## config.mk

```make
export PLATFORM = ihp-sg13g2
export DESIGN_NAME = pc_branch_unit
export DESIGN_NICKNAME = d
export VERILOG_FILES = /design/src/rtl/pc_branch_unit_pkg.sv /design/src/rtl/pc_branch_unit_next_sel.sv /design/src/rtl/pc_branch_unit.sv
export SDC_FILE = /design/constraint.sdc
export NUM_CORES = 1
export LEC_CHECK = 0
export CAP_MARGIN = 20
export CORE_ASPECT_RATIO = 1.25
export CORE_MARGIN = 20
export CORE_UTILIZATION = 59
export DETAILED_ROUTE_END_ITERATION = 7
export DONT_BUFFER_PORTS = 1
export PLACE_DENSITY = 0.84
export SYNTH_ARGS = -nofsm -noshare
export SYNTH_HDL_FRONTEND = slang
export SYNTH_HIERARCHICAL = 1
export SYNTH_SLANG_ARGS = --single-unit
```

## constraint.sdc

```tcl
create_clock -name clock -period 2.1 [get_ports clock]
set_clock_uncertainty 0.2 [all_clocks]
set_input_delay 0.21 -clock clock [delete_from_list [all_inputs] [get_ports clock]]
set_output_delay 0.21 -clock clock [all_outputs]
set_load 0.03 [all_outputs]
```

## src/rtl/pc_branch_unit_pkg.sv

```systemverilog
// Shared types and constants for the PC / control-flow stage (pc_branch_unit).
// Holds the run-state encoding, the reset PC default, the counter width and the branch-offset sign-extension helper.
package pc_branch_unit_pkg;

  typedef enum logic [1:0] {
    ST_RUN     = 2'd0,
    ST_WAIT_IN = 2'd1,
    ST_HALTED  = 2'd2
  } run_state_e;

  localparam int DEFAULT_RESET_PC = 0;
  localparam int TAKEN_CNT_W      = 16;

  function automatic logic [31:0] sext16(input logic [15:0] v);
    return {{16{v[15]}}, v};
  endfunction

endpackage

```

## src/rtl/pc_branch_unit_next_sel.sv

```systemverilog
// Combinational next-PC selection for a running, non-stalled cycle: jr > j > taken branch > pc+1.
// Zero latency, no flow control; halt and wait handling are left to the caller.
module pc_next_sel
  import pc_branch_unit_pkg::*;
#(
  parameter int ADDR_W = 10
) (
  input  logic [ADDR_W-1:0] pc,
  input  logic              jump_reg,
  input  logic              jump,
  input  logic              branch,
  input  logic              zero,
  input  logic [15:0]       imm,
  input  logic [25:0]       jump_target,
  input  logic [31:0]       reg_target,
  output logic [ADDR_W-1:0] pc_plus1,
  output logic [ADDR_W-1:0] pc_target
);

  logic [31:0]       imm_ext;
  logic [ADDR_W-1:0] br_target;
  logic              unused_bits;

  assign imm_ext   = sext16(imm);
  assign pc_plus1  = pc + ADDR_W'(1);
  // Offset is relative to pc+1 and wraps modulo 2^ADDR_W.
  assign br_target = pc_plus1 + imm_ext[ADDR_W-1:0];

  assign unused_bits = ^{imm_ext[31:ADDR_W], reg_target[31:ADDR_W], jump_target[25:ADDR_W]};

  always_comb begin
    pc_target = pc_plus1;
    if (jump_reg) begin
      pc_target = reg_target[ADDR_W-1:0];
    end else if (jump) begin
      pc_target = jump_target[ADDR_W-1:0];
    end else if (branch && zero) begin
      pc_target = br_target;
    end
  end

endmodule

```

## src/rtl/pc_branch_unit.sv

```systemverilog
// PC register and RUN/WAIT_IN/HALTED run-state FSM; decisions in cycle N show on pc in N+1, stall holds everything.
// Optional taken-branch counter enabled by `define PC_BRANCH_COUNT_EN (otherwise taken_count is tied to 0).
module pc_branch_unit
  import pc_branch_unit_pkg::*;
#(
  parameter int ADDR_W   = 10,
  parameter int RESET_PC = DEFAULT_RESET_PC
) (
  input  logic                   clock,
  input  logic                   reset_n,
  input  logic                   stall,
  input  logic                   zero,
  input  logic                   branch,
  input  logic                   jump,
  input  logic                   jump_reg,
  input  logic                   halt,
  input  logic                   input_req,
  input  logic                   input_ack,
  input  logic [15:0]            imm,
  input  logic [25:0]            jump_target,
  input  logic [31:0]            reg_target,
  output logic [ADDR_W-1:0]      pc,
  output logic [ADDR_W-1:0]      pc_plus1,
  output logic                   waiting,
  output logic                   halted,
  output logic                   retire,
  output logic [TAKEN_CNT_W-1:0] taken_count
);

  run_state_e        state_q, state_d;
  logic [ADDR_W-1:0] pc_q, pc_d;
  logic [ADDR_W-1:0] pc_target;
  logic              waiting_q, waiting_d;
  logic              halted_q, halted_d;
  logic              retire_c;
  logic              run_go;

  pc_next_sel #(.ADDR_W(ADDR_W)) u_next_sel (
    .pc          (pc_q),
    .jump_reg    (jump_reg),
    .jump        (jump),
    .branch      (branch),
    .zero        (zero),
    .imm         (imm),
    .jump_target (jump_target),
    .reg_target  (reg_target),
    .pc_plus1    (pc_plus1),
    .pc_target   (pc_target)
  );

  assign run_go = (state_q == ST_RUN) && !stall && !halt && !input_req;

  always_comb begin
    state_d  = state_q;
    pc_d     = pc_q;
    retire_c = 1'b0;
    unique case (state_q)
      ST_RUN: begin
        if (!stall) begin
          if (halt) begin
            state_d = ST_HALTED;
          end else if (input_req) begin
            state_d = ST_WAIT_IN;
          end else begin
            pc_d     = pc_target;
            retire_c = 1'b1;
          end
        end
      end
      ST_WAIT_IN: begin
        if (input_ack) begin
          pc_d     = pc_plus1;
          state_d  = ST_RUN;
          retire_c = 1'b1;
        end
      end
      default: begin
        state_d = ST_HALTED;
      end
    endcase
    waiting_d = (state_d == ST_WAIT_IN);
    halted_d  = (state_d == ST_HALTED);
  end

  always_ff @(posedge clock or negedge reset_n) begin
    if (!reset_n) begin
      state_q   <= ST_RUN;
      pc_q      <= ADDR_W'(RESET_PC);
      waiting_q <= 1'b0;
      halted_q  <= 1'b0;
    end else begin
      state_q   <= state_d;
      pc_q      <= pc_d;
      waiting_q <= waiting_d;
      halted_q  <= halted_d;
    end
  end

`ifdef PC_BRANCH_COUNT_EN
  logic [TAKEN_CNT_W-1:0] cnt_q, cnt_d;
  logic                   br_taken;

  assign br_taken = run_go && !jump_reg && !jump && branch && zero;

  always_comb begin
    cnt_d = cnt_q;
    if (br_taken && (cnt_q != '1)) begin
      cnt_d = cnt_q + TAKEN_CNT_W'(1);
    end
  end

  always_ff @(posedge clock or negedge reset_n) begin
    if (!reset_n) begin
      cnt_q <= '0;
    end else begin
      cnt_q <= cnt_d;
    end
  end

  assign taken_count = cnt_q;
`else
  logic unused_run_go;
  assign unused_run_go = run_go;
  assign taken_count   = '0;
`endif

  assign pc      = pc_q;
  assign waiting = waiting_q;
  assign halted  = halted_q;
  // Gated so nothing retires while reset is held.
  assign retire  = retire_c && reset_n;

endmodule

```

==> metrics.txt <==
Mapped Area 0.00294 mm^2; initial antenna violation count 0; worst r2r path cells 20; critical path launch point pc[1]; startpoint types flip-flop; DR WL Metal3 3050 um; fraction of layout cells with a size suffix above 1 8.89%; max-cap violations 0; CP Class flip-flop to flip-flop; Leakage Power 92.4 nW; max-fanout violation count 0; Final Slew Violations 0; Starting Density 61.8%; deepest clock path buffer count 2; hold_sp jump_reg; io pins 123; vias 1933; Final nets 400; Initial DRC Count 194; most frequent CP cell buf_1; Layout Cells excl Fill 315; WP depth 20; CP arrival 2.17 ns; Overflow after GRT 0; worst-skew pair later-pin latency 0.17 ns; antenna-violating nets left 0; number of diodes 0; Most used DFF post-synth dfrbpq_1; die width 103 um; Worst Setup End Kind flip-flop; worst path bufs/invs 11; Ys Warns 4; CTS tree built; Hold Path Depth 3; Largest delay share family, worst path buffers and inverters; port bufs 0; Metal4 WL 580 um; wire per inst 25.2 um; crit path max-delay cell type dfrbpq_2; RR Startpoint pc[1]; Synth cell types 35; vias in the first global route 1813; Slew @ Worst Pin 0.430 ns; post-synth top area share 20.0%; worst vdd ir 0.00301 V; core area 0.00475 mm^2; largest fanout on the critical path 7; leading area contributor after synthesis dfrbpq_1; Commonest cells post-synth inv_1, nor2_1, o21ai_1, buf_1, nand2_1; Sinks on Clock Net 12; first-pass GRT wire length 12000 um; outcome complete, but fails checks; Via density 6.14; most numerous cell in the Yosys netlist inv_1; Cell Chain, Critical Path o21ai_1, a21o_1, a221oi_1, buf_1, buf_2, buf_1, buf_2, buf_1, buf_1, buf_1, buf_1, buf_1, buf_1, xnor2_1, nor2_1, xnor2_1, o21ai_1, mux2_1, inv_1, a221oi_1; tap cells 0; Pre-antenna DRT Iters 4; dpl hpwl 5900 um; endpoints failing setup 6; drt drc 0; critical path required time 1.94 ns; Clock transition at path regs 0.05 ns; sequential area share after synthesis 20.0%; Peak Freq 0.428 GHz; Cell Rows 20; Detailed Route WL 7950 um; RSZ-0062 raised after global routing yes; Die Footprint 0.0123 mm^2; flops & latches, synth 12; Reg2Reg Setup Slack -0.24 ns; Num CTS Buffers 3; gr usage total 8.88%; largest cells by area after synthesis dfrbpq_1, xnor2_1, o21ai_1; Layout area overhead 19.2%; number of fill cells 268; Inst Count DP 284; fin util 73.7%; failing checks negative setup slack; Power Density 134 mW/mm^2; worst hold path class input port to flip-flop; Rel. slew slack 82.8%; Final Hold Viols 0; Final period util 111%; clock root buffer buf_4; Final WS setup -0.238 ns; largest net degree at the start of global routing 17; Avg Cell Area, Syn 11.6 um^2; Syn Inst Count 254; Die H 119 um; CTS H-tree depth 1; fin crit period 2.34 ns; gpl congestion 0.545; WL Metal2 4320 um; CP peak stage delay 0.23 ns
==> layout make-up <==
cell class                 count  area [um^2]  area share, %
clock buffer                   4         50.8           1.45
inverter                      36          196           5.59
multi-input combinational    177         1930           54.9
sequential                    12          593           16.9
tie                           16          116           3.31
timing repair buffer          70          622           17.8
==> flip-flops by register name (all words and copies together), names as in the netlist <==
register  flops
halted        1
pc           10
state_q       1
==> cells by family (layout without fill, tap and decap cells) <==
group	Yosys count	in the layout	synth area share (%)
xor+xnor	22	22	10.9
buf+inv	64	110	15.2
simple gates	87	87	25.8
flops	12	12	20.0
mux	8	8	5.62
compound gates	60	60	22.2
other cells	1	16	0.247
==> cell usage in the layout, fill, tap and decap left out, types with 4 or more instances in the layout <==
cell,n
xor2_1,4
mux2_1,7
a22oi_1,5
tielo,16
dlygate4sd3_1,6
xnor2_1,18
nand2_1,20
buf_2,6
nor2_1,24
o21ai_1,24
dfrbpq_1,9
nor3_1,6
a21oi_1,9
nand3_1,10
inv_1,36
a21o_1,5
a221oi_1,14
nor2b_1,5
buf_1,56
==> through the flow <==
stage / setup WS, ns / hold slack, ns / cell area (um^2) / TNS (ns) / total power [W]
finish: -0.238 / 0.0263 / 3500 / -1.31 / 0.000471
global route: -0.380 / 0.0394 / 3500 / -2.12 / 0.000490
CTS: -0.130 / 0.0277 / 3420 / -0.557 / 0.000467
detailed placement: -0.141 / 0.112 / 3120 / -0.458 / 0.000350
global placement: -0.122 / 0.113 / 3120 / -0.343 / 0.000349
floorplan: -0.282 / 0.107 / 3050 / -0.756 / 0.000354
==> path summary, 6_finish.rpt <==
path,to
max,pc[3]
min,pc[2]
max reg2reg,pc[3]
min reg2reg,pc[6]
max in group asynchronous,pc[7]
min in group asynchronous,pc[5]
==> metal layers <==
metal | vias to the layer above | part of all wire [%] | GRT usage, %
Metal1 | 953 | - | -
Metal2 | 881 | 54 | 25.9
Metal3 | 99 | 38 | 11.5
Metal4 | 0 | 7.3 | 0.202
Metal5 | - | 0 | 0
==> tightest hold or removal path, delay by kind of cell <==
family / cells / cell delay (ns)
compound gates: 2 / 0.12
buf+inv: 1 / 0.04
==> timing repair <==
item | CTS | global route
hold endpoints to repair | 14 | 0
hold buffers | 6 | 0
setup endpoints to repair | 4 | 7
gates resized for setup | 5 | 10
setup buffers | 18 | 3
pin swaps | 13 | 14
==> where the power goes <==
part | internal [W] | total, W | switching, W
clock network | 0.0000580 | 0.000108 | 0.0000503
logic | 0.0000350 | 0.0000843 | 0.0000493
registers | 0.000278 | 0.000278 | 0
total | 0.000371 | 0.000471 | 0.0000996
No activity file was read; power rests on OpenSTA's default activity.
